$ cat src/rtl/phy_rx_s2p.sv
// phy_rx_s2p: USB 1.1 receive serial-to-parallel converter.
//
// Takes decoded, unstuffed bits from the NRZI decoder on one-cycle strobes.
// It finds SYNC, builds bytes LSB first and detects SE0 end-of-packet.
// Completed bytes go to the link layer with start/end-of-packet markers.
//
// Ports
//   clk           48 MHz clock
//   rst_n         asynchronous active-low reset
//   rx_dat        decoded bit, qualified by rx_dat_en
//   rx_dat_en     one-cycle bit strobe (at most one per 4 clocks)
//   rx_bit_skip   current bit is a stuffed bit, discard it
//   rx_se0        line was SE0 for this bit time
//   rx_stuff_err  seven consecutive ones were decoded
//   rx_data       received byte, held between rx_valid pulses
//   rx_valid      one-cycle pulse: rx_data/rx_sop/rx_eop are valid
//   rx_sop        first byte of packet (only with rx_valid)
//   rx_eop        last byte of packet (only with rx_valid)
//   rx_err        one-cycle pulse: packet aborted
//   rx_active     high from SYNC detection until return to IDLE
//
// Output handshake: rx_valid is a one-cycle pulse with no back-pressure.
// The consumer must take rx_data/rx_sop/rx_eop in the cycle rx_valid is high.
// rx_valid and rx_err are never high together.
module phy_rx_s2p (
  input  logic       clk,
  input  logic       rst_n,
  input  logic       rx_dat,
  input  logic       rx_dat_en,
  input  logic       rx_bit_skip,
  input  logic       rx_se0,
  input  logic       rx_stuff_err,
  output logic [7:0] rx_data,
  output logic       rx_valid,
  output logic       rx_sop,
  output logic       rx_eop,
  output logic       rx_err,
  output logic       rx_active
);

  localparam logic [1:0] ST_IDLE  = 2'd0;
  localparam logic [1:0] ST_DATA  = 2'd1;
  localparam logic [1:0] ST_EOP   = 2'd2;
  localparam logic [1:0] ST_ABORT = 2'd3;

  logic [1:0] state_q, state_d;
  logic [2:0] zcnt_q, zcnt_d;
  logic [2:0] bit_cnt_q, bit_cnt_d;
  logic [7:0] shift_q, shift_d;
  logic [7:0] hold_q, hold_d;
  logic       hold_v_q, hold_v_d;
  logic       first_q, first_d;
  logic [7:0] rx_data_q, rx_data_d;
  logic       rx_valid_q, rx_valid_d;
  logic       rx_sop_q, rx_sop_d;
  logic       rx_eop_q, rx_eop_d;
  logic       rx_err_q, rx_err_d;
  logic       rx_active_q, rx_active_d;

  // Byte that results if the current strobe is shifted in.
  logic [7:0] new_byte;
  assign new_byte = {rx_dat, shift_q[7:1]};

  always_comb begin
    state_d     = state_q;
    zcnt_d      = zcnt_q;
    bit_cnt_d   = bit_cnt_q;
    shift_d     = shift_q;
    hold_d      = hold_q;
    hold_v_d    = hold_v_q;
    first_d     = first_q;
    rx_data_d   = rx_data_q;
    rx_valid_d  = 1'b0;
    rx_sop_d    = 1'b0;
    rx_eop_d    = 1'b0;
    rx_err_d    = 1'b0;
    rx_active_d = rx_active_q;

    if (rx_dat_en) begin
      case (state_q)
        ST_IDLE: begin
          if (rx_se0 || rx_stuff_err || rx_bit_skip) begin
            zcnt_d = 3'd0;
          end else if (!rx_dat) begin
            if (zcnt_q != 3'd7) zcnt_d = zcnt_q + 3'd1;
          end else if (zcnt_q >= 3'd5) begin
            // The trailing one of SYNC: bytes start with the next bit.
            state_d     = ST_DATA;
            bit_cnt_d   = 3'd0;
            first_d     = 1'b1;
            hold_v_d    = 1'b0;
            zcnt_d      = 3'd0;
            rx_active_d = 1'b1;
          end else begin
            zcnt_d = 3'd0;
          end
        end

        ST_DATA: begin
          if (rx_se0) begin
            // A clean EOP lands exactly on a byte boundary with a byte held.
            if (bit_cnt_q == 3'd0 && hold_v_q) begin
              rx_valid_d = 1'b1;
              rx_data_d  = hold_q;
              rx_sop_d   = first_q;
              rx_eop_d   = 1'b1;
            end else begin
              rx_err_d = 1'b1;
            end
            hold_v_d = 1'b0;
            state_d  = ST_EOP;
          end else if (rx_stuff_err) begin
            rx_err_d = 1'b1;
            hold_v_d = 1'b0;
            state_d  = ST_ABORT;
          end else if (!rx_bit_skip) begin
            shift_d   = new_byte;
            bit_cnt_d = bit_cnt_q + 3'd1;
            if (bit_cnt_q == 3'd7) begin
              // The previous byte is released only once another byte
              // follows it, so the last byte can still carry rx_eop.
              if (hold_v_q) begin
                rx_valid_d = 1'b1;
                rx_data_d  = hold_q;
                rx_sop_d   = first_q;
                first_d    = 1'b0;
              end
              hold_d   = new_byte;
              hold_v_d = 1'b1;
            end
          end
        end

        ST_ABORT: begin
          if (rx_se0) state_d = ST_EOP;
        end

        ST_EOP: begin
          if (!rx_se0) begin
            state_d     = ST_IDLE;
            hold_v_d    = 1'b0;
            bit_cnt_d   = 3'd0;
            zcnt_d      = 3'd0;
            rx_active_d = 1'b0;
          end
        end

        default: state_d = ST_IDLE;
      endcase
    end
  end

  always_ff @(posedge clk or negedge rst_n) begin
    if (!rst_n) begin
      state_q     <= ST_IDLE;
      zcnt_q      <= 3'd0;
      bit_cnt_q   <= 3'd0;
      shift_q     <= 8'h00;
      hold_q      <= 8'h00;
      hold_v_q    <= 1'b0;
      first_q     <= 1'b0;
      rx_data_q   <= 8'h00;
      rx_valid_q  <= 1'b0;
      rx_sop_q    <= 1'b0;
      rx_eop_q    <= 1'b0;
      rx_err_q    <= 1'b0;
      rx_active_q <= 1'b0;
    end else begin
      state_q     <= state_d;
      zcnt_q      <= zcnt_d;
      bit_cnt_q   <= bit_cnt_d;
      shift_q     <= shift_d;
      hold_q      <= hold_d;
      hold_v_q    <= hold_v_d;
      first_q     <= first_d;
      rx_data_q   <= rx_data_d;
      rx_valid_q  <= rx_valid_d;
      rx_sop_q    <= rx_sop_d;
      rx_eop_q    <= rx_eop_d;
      rx_err_q    <= rx_err_d;
      rx_active_q <= rx_active_d;
    end
  end

  assign rx_data   = rx_data_q;
  assign rx_valid  = rx_valid_q;
  assign rx_sop    = rx_sop_q;
  assign rx_eop    = rx_eop_q;
  assign rx_err    = rx_err_q;
  assign rx_active = rx_active_q;

endmodule

$ cat config.mk
export PLATFORM = ihp-sg13g2
export DESIGN_NAME = phy_rx_s2p
export DESIGN_NICKNAME = d
export VERILOG_FILES = /design/src/rtl/phy_rx_s2p.sv
export SDC_FILE = /design/constraint.sdc
export NUM_CORES = 1
export LEC_CHECK = 0
export BUFFER_PORTS_ARGS = -buffer_cell sg13g2_buf_4
export CAP_MARGIN = 20
export CORE_MARGIN = 24
export CORE_UTILIZATION = 40
export CTS_BUF_LIST = sg13g2_buf_16
export CTS_CLUSTER_DIAMETER = 150
export DETAILED_ROUTE_END_ITERATION = 7
export GPL_TIMING_DRIVEN = 1
export HOLD_SLACK_MARGIN = 0.02
export SETUP_SLACK_MARGIN = 0.3
export SLEW_MARGIN = 20
export SYNTH_ARGS = -nofsm -noshare
export SYNTH_HDL_FRONTEND = slang
export SYNTH_SLANG_ARGS = --single-unit
$ cat constraint.sdc
create_clock -name clk -period 1.8 [get_ports clk]
set_input_delay 0.54 -clock clk [delete_from_list [all_inputs] [get_ports clk]]
set_output_delay 0.54 -clock clk [all_outputs]
set_load 0.03 [all_outputs]
## Word level (Yosys, flattened, before mapping)

Index checks and enable logic that the tools add are counted.

| cells by class | value |
|---|---|
| add/subtract/negate cells | 2 |
| $lt $le $gt $ge | 1 |
| equal/unequal tests | 22 |
| mux-type cells | 69 |
| bitwise logic cells | 3 |
| reductions and logical operators | 19 |

Operator list:

| operator | number |
|---|---|
| $mux W8 | 6 |
| $mux W1 | 40 |
| $mux W3 | 10 |
| $ne A2 B2 Y1 const B | 11 |
| $mux W2 | 7 |
| $reduce_and A7 Y1 | 2 |
| $ne A4 B4 Y1 const B | 3 |
| $reduce_and A6 Y1 | 2 |
| $reduce_and A10 Y1 | 1 |
| $pmux W3 S3 | 1 |
| $reduce_and A9 Y1 | 1 |
| $pmux W2 S4 | 1 |
| $reduce_and A8 Y1 | 1 |
| $reduce_bool A2 Y1 | 4 |
| $add A3 B1 Y3 const B | 2 |
| $ne A3 B3 Y1 const B | 2 |
| $pmux W3 S2 | 1 |
| $reduce_and A5 Y1 | 1 |
| $eq A2 B2 Y1 const B | 2 |
| $ne A2 B1 Y1 const B | 2 |
| $pmux W1 S2 | 2 |
| $reduce_and A4 Y1 | 1 |
| $eq A3 B3 Y1 const B | 1 |
| $ge A3 B3 Y1 const B | 1 |
| other kinds (8) | 11 |

| storage, ports and cells | value |
|---|---|
| register bits | 39 |
| input port bits | 7 |
| output and inout port bits | 13 |
| word-level logic and storage cells | 129 |

## Depth between registers and ports, before layout

Gate-level depths: netlist (run 1).

| logic depth | value |
|---|---|
| depth in word-level cells | 7 |
| mapped depth | 6 |
| depth with buffers taken out | 4 |

## Least setup slack after synthesis (run 1)

Ideal clock, no wire load.

| timing path | value |
|---|---|
| path kind | input -> register |
| from | input rx_se0 |
| to | register hold_q[1] |
| library setup time | 0.122 ns |
| arrival time | 1.389 ns |
| path slack | 0.289 ns |
| cell stages on the path | 6 |
| path through | buf_8 > or3_1 > or4_1 > buf_4 > nor2_2 > mux2_1 |

| between the ends | value |
|---|---|
| cells in the longest elaborated chain, start to end | 2 |

RTL lines:

| what | RTL line | text |
|---|---|---|
| start, declared | 31 | `input logic rx_se0,` |
| $not A1 Y1 (no source line) | n/a |  |
| $reduce_and A6 Y1 (no source line) | n/a |  |
| end signal, assigned | 173 | `hold_q <= hold_d;` |
| end, declared | 50 | `logic [7:0] hold_q, hold_d;` |

No other way between the ends.
A chain may end at the register's enable or synchronous reset.

## Worst setup path after layout (run 1)

| timing path | value |
|---|---|
| from | input rx_bit_skip |
| to | register hold_q[2] |

| between the ends | value |
|---|---|
| cells in the longest elaborated chain, start to end | 2 |

RTL lines:

| what | RTL line | text |
|---|---|---|
| start, declared | 30 | `input logic rx_bit_skip,` |
| $not A1 Y1 (no source line) | n/a |  |
| $reduce_and A6 Y1 (no source line) | n/a |  |

No other way between the ends.

==> results_dict.tcl, run 1 <==
set metrics [dict create \
    power_density_nw_per_um2 553.2 \
    placement.io_buffers 19 \
    diodes 0 \
    synth_largest_type_area_fraction_pct 58.70 \
    drt_drc_violations_left 0 \
    clk_latency_ns 0.16 \
    cellLeakagePower_nw 249.7 \
    timing.max_cap.violations 0 \
    die_area_um2 18780 \
    startpoint_types "input pin" \
    worst-endpoint-arrival_ns 1.42 \
    switching_share_pct 13.18 \
    finalPower_mw 2.160 \
    number_of_max_fanout_violations_in_the_final_report 0 \
    viasPerCell 6.406 \
    cts-buffers-inserted 9 \
    maximum_vdd_drop_v 0.006868 \
    netlist_top_cells_count "38 x dfrbpq_1, 22 x mux2_1, 16 x nand3_1" \
    detail_route.first_pass.iterations 4 \
    grt_setup_unrepaired "no" \
    period_needed_ns 1.388 \
    tritoncts_clock_tree "done" \
    final_hold_viol_count 0 \
    wl_per_cell_um 26.34 \
    tapCellCount 0 \
    setup-tns-final_ns 0 \
    yosys.cell_types.count 29 \
    grt_first_pass_wirelength_um 8071 \
    cts.path.max_buffers 2 \
    critPathMaxFanout 7 \
    postRouteAntennaNets 0 \
    r2r_setup_slack_ns 0.55 \
    number_of_antenna_violations_at_the_first_check_in_global_routing 0 \
    ys_top_cells_by_area "dfrbpq_1 59%, mux2_1 13%, nand3_1 4.6%, o21ai_1 3.1%, nand2_1 1.8%" \
    post-dp-hpwl_um 3928 \
    synth.cell_area_um2 3172 \
    h_tree_lvl_count 3 \
    switching_power_mw 0.2848 \
    critPathCaptureType "flop" \
    final_nets 199 \
    die_h_um 137.0 \
    pin_count_of_the_biggest_net_entering_global_routing 9 \
    power.share.combinational_pct 2.0 \
    dieWidth_um 137.0 \
    initial_utilization_pct 42.95 \
    clockPowerShare_pct 45.6 \
    max_slew_headroom_pct 86.99 \
    place_congestion 0.4732 \
    clk_transition_reported_paths_ns 0.02 \
    finish.utilization_pct 52.87 \
    ys_dominant_reg_cell "dfrbpq_1" \
    achievable-frequency_mhz 720.6 \
    postCtsSetupRepairBufs 0 \
    synth.yosys.seq_area_share_pct 58.70 \
    grt-ovfl-total 0 \
    yosys_warning_total 1 \
    dr_total_vias 1230 \
    netlist_instances 154 \
    ios 20 \
    power.sequential.fraction_pct 52.4 \
    final_min_period_over_clock_period_pct 77.09 \
    drv_slew 0 \
    wl_metal2_um 2606 \
    wl_um 5058 \
    post_cts.resized_instances 0 \
    cts.hold.buffers_added 0 \
    post-place-ws_ns 0.1875 \
    metal4_length_um 94 \
    max_slew.worst_pin.slew_ns 0.3261 \
    start_to_end_type_of_the_worst_setup_path "in2reg" \
    timing.critical_path.required_ns 1.84 \
    synth_most_common_cell "dfrbpq_1" \
    setup_violations 0 \
    synth_top_cell_by_area "dfrbpq_1" \
    globalRouteTotalUtil_pct 3.764 \
    detail_route.iter0.violations 57 \
    avgSynthCellArea_um2 20.59 \
    core_area_um2 7385 \
    vias_in_the_first_global_route 1273 \
    whs_ns 0.2868 \
    status "completed" \
    rows 22 \
    min-delay-path-class "reg2reg" \
    yosys_register_bits 38 \
    internal-power_mw 1.875 \
    layout_cell_share_with_drive_strength_beyond_1_pct 17.71 \
    clk_tree_root_cell "buf_16" \
    layout-area-overhead-vs-synth_pct 23.11 \
    synthesis.nets 161 \
    final_worst_path_setup_slack_ns 0.4123 \
    metal3RoutedLength_um 2356 \
    numClockSinks 38 \
    fin_worst_skew_ns 0.001974 \
]
power groups by stage:
| stage | clock [mW] | sequential [mW] | combinational, mW |
|---|---|---|---|
| after global placement | 0 | 1.14 | 0.0416 |
| after global routing | 1.03 | 1.13 | 0.0474 |
| after floorplan | 0 | 1.14 | 0.0172 |
| after detailed placement | 0 | 1.14 | 0.0428 |
| after CTS | 0.998 | 1.13 | 0.0431 |
| final | 0.985 | 1.13 | 0.0431 |
cells by family (layout without fill, tap and decap cells):
kind of cell,count (synthesis),count (layout),share of synthesized area (%)
and+or+nand+nor,57,57,18.02
AOI/OAI and AO/OA,22,22,6.976
muxes,22,22,12.59
buffers and inverters,15,53,3.719
DFF,38,38,58.70
final timing paths:
kind,from,depth (start not counted),to
worst max-delay path,rx_bit_skip,5,hold_q[2]$_DFFE_PN0P_
worst min-delay path,first_q$_DFFE_PN0P_,1,rx_sop$_DFF_PN0_
worst max register to register,bit_cnt_q[0]$_DFFE_PN0P_,5,rx_data[0]$_DFFE_PN0P_
worst min register to register,first_q$_DFFE_PN0P_,1,rx_sop$_DFF_PN0_
max in group asynchronous,rst_n,3,shift_q[4]$_DFFE_PN0P_
min in group asynchronous,rst_n,1,state_q[0]$_DFFE_PN0P_
sequential cells by signal, indices dropped and copies added, names as in the netlist:
register,cells
hold_q,8
shift_q,7
rx_err,1
rx_valid,1
rx_sop,1
hold_v_q,1
first_q,1
rx_active,1
state_q,2
rx_eop,1
rx_data,8
bit_cnt_q,3
zcnt_q,3
layout make-up:
type	count	area, um2
sequential	38	1862
clock inverter	2	10.89
inverter	9	48.99
clock buffer	9	408.2
fill	385	3480
timing repair buffer	33	382.8
multi-input combinational	101	1192
routing by layer:
layer / up-vias / global-route usage, % / share of wire (%)
Metal1: 661 / - / -
Metal2: 546 / 8.947 / 52
Metal3: 23 / 6.377 / 47
Metal4: 0 / 0 / 1.9
Metal5: - / 0 / 0
worst max-delay path: stages:
cell,delay (ns)
buf_4,0.07
or3_1,0.20
or4_1,0.20
nor2_2,0.20
mux2_1,0.21
cell usage in the layout, fill, tap and decap left out, types with 2 or more instances in the layout:
cell type  count
dfrbpq_1      38
nand2_1        8
mux2_1        22
a21oi_1        4
nor2_1         4
o21ai_1       11
or3_1          4
buf_1         11
nand3_1       16
nand2b_1       5
a21o_1         3
nand3b_1       2
buf_2          3
buf_16         9
a22oi_1        3
inv_1         11
or2_1          3
nor4_1         3
or4_1          3
and4_1         2
buf_4         19
through the flow:
stage / cells / area (um2)
3_5_place_dp: 181 / 3484
2_1_floorplan: 154 / 3172
5_1_grt: 192 / 3905
3_3_place_gp: 181 / 3484
4_1_cts: 192 / 3903
6_report: 192 / 3905
No activity file was read; power rests on OpenSTA's default activity.
==> inputs of run 2 (changes only) <==
==> constraint.sdc (replaced) <==
create_clock -name clk -period 1.27 [get_ports clk]
set_input_delay 0.381 -clock clk [delete_from_list [all_inputs] [get_ports clk]]
set_output_delay 0.381 -clock clk [all_outputs]
set_load 0.03 [all_outputs]
==> results_dict.tcl, run 2 (synthesis results as in run 1) <==
set metrics [dict create \
    rows 22 \
    startpoint_types "input pin" \
    postRouteAntennaNets 0 \
    cellLeakagePower_nw 230.1 \
    setup-tns-final_ns 0 \
    wl_per_cell_um 26.02 \
    clk_transition_reported_paths_ns 0.02 \
    diodes 0 \
    layout_commonest_cell "dfrbpq_1" \
    pin_count_of_the_biggest_net_entering_global_routing 9 \
    die_h_um 137.0 \
    placedInstanceArea_um2 3654 \
    fin_worst_skew_ns 0.002899 \
    setup_violations 0 \
    tapCellCount 0 \
    worst-endpoint-arrival_ns 1.22 \
    clk_tree_root_cell "buf_16" \
    globalRouteTotalUtil_pct 4.095 \
    placement.io_buffers 19 \
    number_of_max_fanout_violations_in_the_final_report 0 \
    finalPower_mw 3.112 \
    power_density_nw_per_um2 719.5 \
    power.sequential.fraction_pct 51.6 \
    wl_um 5620 \
    place_congestion 0.4785 \
    power.share.combinational_pct 2.9 \
    number_of_antenna_violations_at_the_first_check_in_global_routing 0 \
    critPathMaxFanout 7 \
    regToRegStartpoint "bit_cnt_q[0]$_DFFE_PN0P_" \
    switching_power_mw 0.4319 \
    path_cells "buf_16 -> buf_8 -> or3_1 -> or4_1 -> nor2_2 -> buf_8 -> mux2_1" \
    critPathCaptureType "flop" \
    r2r_setup_slack_ns 0.12 \
    grt_setup_unrepaired "yes" \
    dp.cells 197 \
    detail_route.first_pass.iterations 4 \
    final_min_period_over_clock_period_pct 92.78 \
    start_to_end_type_of_the_worst_setup_path "in2reg" \
    final_cell_mix "35 x dfrbpq_1, 24 x buf_1, 22 x mux2_1" \
    initial_utilization_pct 42.95 \
    setup.worst_path.start "rx_se0" \
    viasPerCell 6.389 \
    layout_cell_share_with_drive_strength_beyond_1_pct 25.93 \
    min-delay-path-class "reg2reg" \
    dr_total_vias 1380 \
    setup.worst_path.end "hold_q[5]$_DFFE_PN0P_" \
    core_area_um2 7385 \
    fin_area_um2 4326 \
    clk_latency_ns 0.16 \
    cts.path.max_buffers 2 \
    layout-area-overhead-vs-synth_pct 36.38 \
    max_slew_headroom_pct 91.38 \
    dieWidth_um 137.0 \
    achievable-frequency_mhz 848.7 \
    cts.hold.buffers_added 0 \
    final_nets 223 \
    vias_in_the_first_global_route 1386 \
    grt-ovfl-total 0 \
    ios 20 \
    post_layout_nonfiller_instances 216 \
    crit_path_frequent_cell "buf_8" \
    final_hold_viol_count 0 \
    crit_slowest_cell "or4_1" \
    status "completed" \
    timing.max_cap.violations 0 \
    die_area_um2 18780 \
    clockPowerShare_pct 45.5 \
    detail_route.iter0.violations 85 \
    h_tree_lvl_count 3 \
    maximum_vdd_drop_v 0.005942 \
    max_slew.worst_pin.slew_ns 0.2163 \
    post-dp-hpwl_um 4157 \
    max_stage_delay_ns 0.22 \
    period_needed_ns 1.178 \
    internal-power_mw 2.680 \
    whs_ns 0.2981 \
    tritoncts_clock_tree "done" \
    timing.critical_path.required_ns 1.31 \
    cts-buffers-inserted 9 \
    switching_share_pct 13.88 \
    drv_slew 0 \
    grt_first_pass_wirelength_um 8755 \
    reg2reg_to "rx_data[4]$_DFFE_PN0P_" \
    reg2regPathDepth 4 \
    drt_drc_violations_left 0 \
    numClockSinks 38 \
]
## run 2: changes by cell type in the layout (fill, tap and decap cells not counted), sizes merged
cell | before | now
buf | 42 | 66
## run 2: area by class of cell
| type | instances | area [um2] |
|---|---|---|
| clock buffers | 9 | 408.2 |
| clock inverters | 2 | 10.89 |
| fillers | 372 | 3059 |
| inverters | 9 | 61.69 |
| multi-input cells | 101 | 1232 |
| flip-flops and latches | 38 | 1867 |
| repair buffers | 57 | 745.7 |
## run 2: worst max-delay path: cells and delay by family
family	cells	cell delay [ns]
buf+inv	3	0.23
mux	1	0.15
simple gates	3	0.45
## run 2: worst min-delay path by stage
| stage | startpoint | end | slack, ns | cells past startpoint |
|---|---|---|---|---|
| final | shift_q[7]$_DFFE_PN0P_ | shift_q[7]$_DFFE_PN0P_ | 0.30 | 2 |
| after global routing | rx_active$_DFFE_PN0P_ | rx_active$_DFFE_PN0P_ | 0.32 | 2 |
| after CTS | shift_q[7]$_DFFE_PN0P_ | shift_q[7]$_DFFE_PN0P_ | 0.30 | 2 |
| after detailed placement | shift_q[7]$_DFFE_PN0P_ | shift_q[7]$_DFFE_PN0P_ | 0.29 | 2 |
| after global placement | shift_q[7]$_DFFE_PN0P_ | shift_q[7]$_DFFE_PN0P_ | 0.29 | 2 |
| after floorplan | first_q$_DFFE_PN0P_ | rx_sop$_DFF_PN0_ | 0.27 | 1 |
## run 2: power by group through the flow
stage / logic [mW] / clock network [mW] / registers (mW)
6_report: 0.0914 / 1.41 / 1.61
5_1_grt: 0.0980 / 1.48 / 1.61
4_1_cts: 0.0779 / 1.43 / 1.60
3_5_place_dp: 0.0695 / 0 / 1.62
3_3_place_gp: 0.0679 / 0 / 1.62
2_1_floorplan: 0.0290 / 0 / 1.62
## run 2: what timing repair did
item / in CTS / in global routing
endpoints found under the setup margin: 35 / 35
pin swaps: 5 / 8
endpoints found under the hold margin: 0 / 0
setup buffers: 2 / 6
gates resized for setup: 8 / 19
## run 2: routing by layer
layer | wire length [um] | GRT usage, % | part of all wire, % | up-vias
Metal5 | 0 | 0 | 0 | -
Metal4 | 73 | 0 | 1.3 | 0
Metal3 | 2460 | 6.524 | 44 | 23
Metal2 | 3087 | 10.27 | 55 | 649
Metal1 | - | - | - | 708
## run 2: through the flow
step	setup WS, ns	util, %
floorplan	-0.06819	-
global placement	-0.05282	49.48
detailed placement	-0.09312	49.48
CTS	0.07585	56.24
global route	0.05695	58.57
finish	0.09175	58.57
==> inputs of run 3 (changes only) <==
--- a/config.mk
+++ b/config.mk
@@ -5,6 +5,7 @@
 export SDC_FILE = /design/constraint.sdc
 export NUM_CORES = 1
 export LEC_CHECK = 0
+export ABC_AREA = 1
 export BUFFER_PORTS_ARGS = -buffer_cell sg13g2_buf_4
 export CAP_MARGIN = 20
 export CORE_MARGIN = 24
==> results_dict.tcl, run 3 <==
set metrics [dict create \
    status "completed" \
    cts.hold.buffers_added 0 \
    synth.cell_area_um2 3159 \
    post-dp-hpwl_um 3806 \
    synthesis.nets 204 \
    global_route.usage.metal2_pct 10.43 \
    synth.yosys.seq_area_share_pct 58.93 \
    tapCellCount 0 \
    yosys.area_share.xor_xnor_pct 0.4595 \
    filler_cell_count 363 \
    die_area_um2 18730 \
    layout_cell_share_with_drive_strength_beyond_1_pct 34.84 \
    detail_route.iter0.violations 91 \
    grt_first_pass_wirelength_um 9295 \
    tritoncts_clock_tree "done" \
    synth_most_common_cell "nand2_1" \
    grt-ovfl-total 0 \
    die_h_um 136.9 \
    grt_util_metal3_pct 6.987 \
    rows 22 \
    power.share.combinational_pct 18.5 \
    final_min_period_over_clock_period_pct 81.78 \
    setup-tns-final_ns 0 \
    pin_count_of_the_biggest_net_entering_global_routing 9 \
    max_slew_headroom_pct 91.73 \
    dieWidth_um 136.9 \
    synth_top_cell_by_area "dfrbpq_1" \
    dominant_combinational_cell_family_by_area_after_synthesis "simple AND/OR/NAND/NOR gates" \
    r2r_setup_slack_ns 0.24 \
    dr_total_vias 1577 \
    netlist_top_cells_count "53 x nand2_1, 38 x dfrbpq_1, 22 x o21ai_1" \
    reg2regPathDepth 12 \
    internal-power_mw 3.289 \
    grt_setup_unrepaired "yes" \
    ys_top_cells_by_area "dfrbpq_1 59%, nand2_1 12%, o21ai_1 6.3%, nand3_1 3.7%, inv_1 3.6%" \
    number_of_max_fanout_violations_in_the_final_report 0 \
    dp.cells 232 \
    postRouteAntennaNets 0 \
    diodes 0 \
    metal3RoutedLength_um 2435 \
    worstHoldStart "hold_q[7]$_DFFE_PN0P_" \
    reg2reg_to "rx_eop$_DFF_PN0_" \
    grt_busiest_layer "Metal2" \
    post_layout_nonfiller_instances 287 \
    ys_dominant_reg_cell "dfrbpq_1" \
    ff_latch_area_um2 1869 \
    critPathMaxFanout 3 \
    max_slew.worst_pin.slew_ns 0.2074 \
    final_worst_path_setup_slack_ns 0.2314 \
    achievable-frequency_mhz 962.9 \
    yosys_warning_total 1 \
    cts.path.max_buffers 2 \
    regToRegStartpoint "state_q[0]$_DFFE_PN0P_" \
    synthSimpleGateAreaFrac_pct 26.19 \
    yosys_register_bits 38 \
    synth_compound_gate_area_share_pct 8.788 \
    numClockSinks 38 \
    period_needed_ns 1.039 \
    clk_transition_reported_paths_ns 0.02 \
    share_of_synthesized_area_spent_on_multiplexers_pct 0.5744 \
    netlist_instances 197 \
    core_area_um2 7385 \
    fin_worst_skew_ns 0.002656 \
    viasPerCell 5.495 \
    maximum_vdd_drop_v 0.005908 \
    cts-buffers-inserted 9 \
    hold_path_end "hold_q[7]$_DFFE_PN0P_" \
    detail_route.first_pass.iterations 4 \
    globalRouteTotalUtil_pct 4.277 \
    wl_metal2_um 3007 \
    initial_utilization_pct 42.78 \
    wl_um 5736 \
    avgSynthCellArea_um2 16.03 \
    critPathCaptureType "flop" \
    timing.critical_path.required_ns 1.31 \
    grtUsagemetal4_pct 0.07112 \
    layout_commonest_cell "buf_1" \
    final_cell_mix "41 x buf_1, 34 x dfrbpq_1, 33 x nand2_1" \
    power.sequential.fraction_pct 47.9 \
    clk_latency_ns 0.16 \
    final_nets 294 \
    clk_tree_root_cell "buf_16" \
    start_to_end_type_of_the_worst_setup_path "in2reg" \
    place_congestion 0.4675 \
    h_tree_lvl_count 3 \
    layout-area-overhead-vs-synth_pct 48.65 \
    drv_slew 0 \
    metal4_length_um 294 \
    power_density_nw_per_um2 889.0 \
    startpoint_types "input pin" \
    final_hold_viol_count 0 \
    timing.max_cap.violations 0 \
    wl_per_cell_um 19.99 \
    min-delay-path-class "reg2reg" \
    switching_share_pct 21.21 \
    post-place-ws_ns 0.05811 \
    drt_drc_violations_left 0 \
    vias_in_the_first_global_route 1617 \
    cellLeakagePower_nw 209.5 \
    yosys.cell_types.count 21 \
    placement.io_buffers 19 \
    multi_input_comb_area_um2 1263 \
    synth_largest_type_area_fraction_pct 58.93 \
    ios 20 \
    setup_violations 0 \
    number_of_antenna_violations_at_the_first_check_in_global_routing 0 \
    worst-endpoint-arrival_ns 1.08 \
    switching_power_mw 0.8852 \
    clockPowerShare_pct 33.6 \
    worst_hold_path.num_cells 2 \
]
==> run 3: layer usage <==
metal   vias up  part of all wire [%]
Metal1      854                     -
Metal4        0                   5.1
Metal3       49                    42
Metal2      674                    52
Metal5        -                     0
==> run 3: how the worst max path moves through the flow <==
stage	start	cells after the start	to	slack, ns
2_1_floorplan	rx_se0	5	rx_data[0]$_DFFE_PN0P_	0.18
3_3_place_gp	rx_se0	7	bit_cnt_q[2]$_DFFE_PN0P_	0.07
3_5_place_dp	rx_dat	6	zcnt_q[1]$_DFFE_PN0P_	0.06
4_1_cts	rx_bit_skip	7	hold_q[6]$_DFFE_PN0P_	0.28
5_1_grt	state_q[0]$_DFFE_PN0P_	7	bit_cnt_q[2]$_DFFE_PN0P_	0.15
6_report	rx_dat_en	11	rx_eop$_DFF_PN0_	0.23
==> run 3: cell families after synthesis <==
family                 count (synthesis)
AO/OA/AOI/OAI                         30
XOR/XNOR                               1
buffers and inverters                 26
flip-flops                            38
multiplexers                           1
AND/OR/NAND/NOR                      101
==> run 3: worst max-delay path, cell delays in order <==
cell and delay (ns):
buf_4 0.07, inv_2 0.05, nor2_2 0.07, inv_2 0.05, buf_1 0.07, buf_1 0.06
buf_1 0.06, buf_2 0.08, buf_2 0.07, buf_2 0.07, nor2_2 0.04
==> run 3: cell type report <==
cell class | instances | area share (%)
clock buffer | 9 | 8.694
clock inverter | 2 | 0.2318
inverter | 24 | 3.246
multi-input combinational | 133 | 26.89
sequential | 38 | 39.80
timing repair buffer | 81 | 21.14
==> run 3: power groups by stage <==
stage | Combinational [mW] | Clock (mW) | Sequential, mW
after CTS | 0.657 | 1.42 | 1.99
after global routing | 0.860 | 1.47 | 2.02
final | 0.773 | 1.40 | 2.00
after global placement | 0.509 | 0 | 2.00
after detailed placement | 0.509 | 0 | 2.00
after floorplan | 0.337 | 0 | 2.00
==> run 3: repair_timing <==
action | CTS | global route
gates resized for setup | 26 | 37
setup buffers | 34 | 10
pin swaps | 13 | 20
endpoints found under the setup margin | 33 | 36
==> run 3: metrics by stage <==
stage          area, um2  util, %  hold slack, ns  power (mW)
2_1_floorplan       3213        -          0.2542       2.340
3_3_place_gp        3605    48.82          0.2739       2.506
3_5_place_dp        3605    48.82          0.2712       2.508
4_1_cts             4434    60.05          0.2689       4.065
5_1_grt             4696    63.59          0.3055       4.342
6_report            4696    63.59          0.2825       4.174
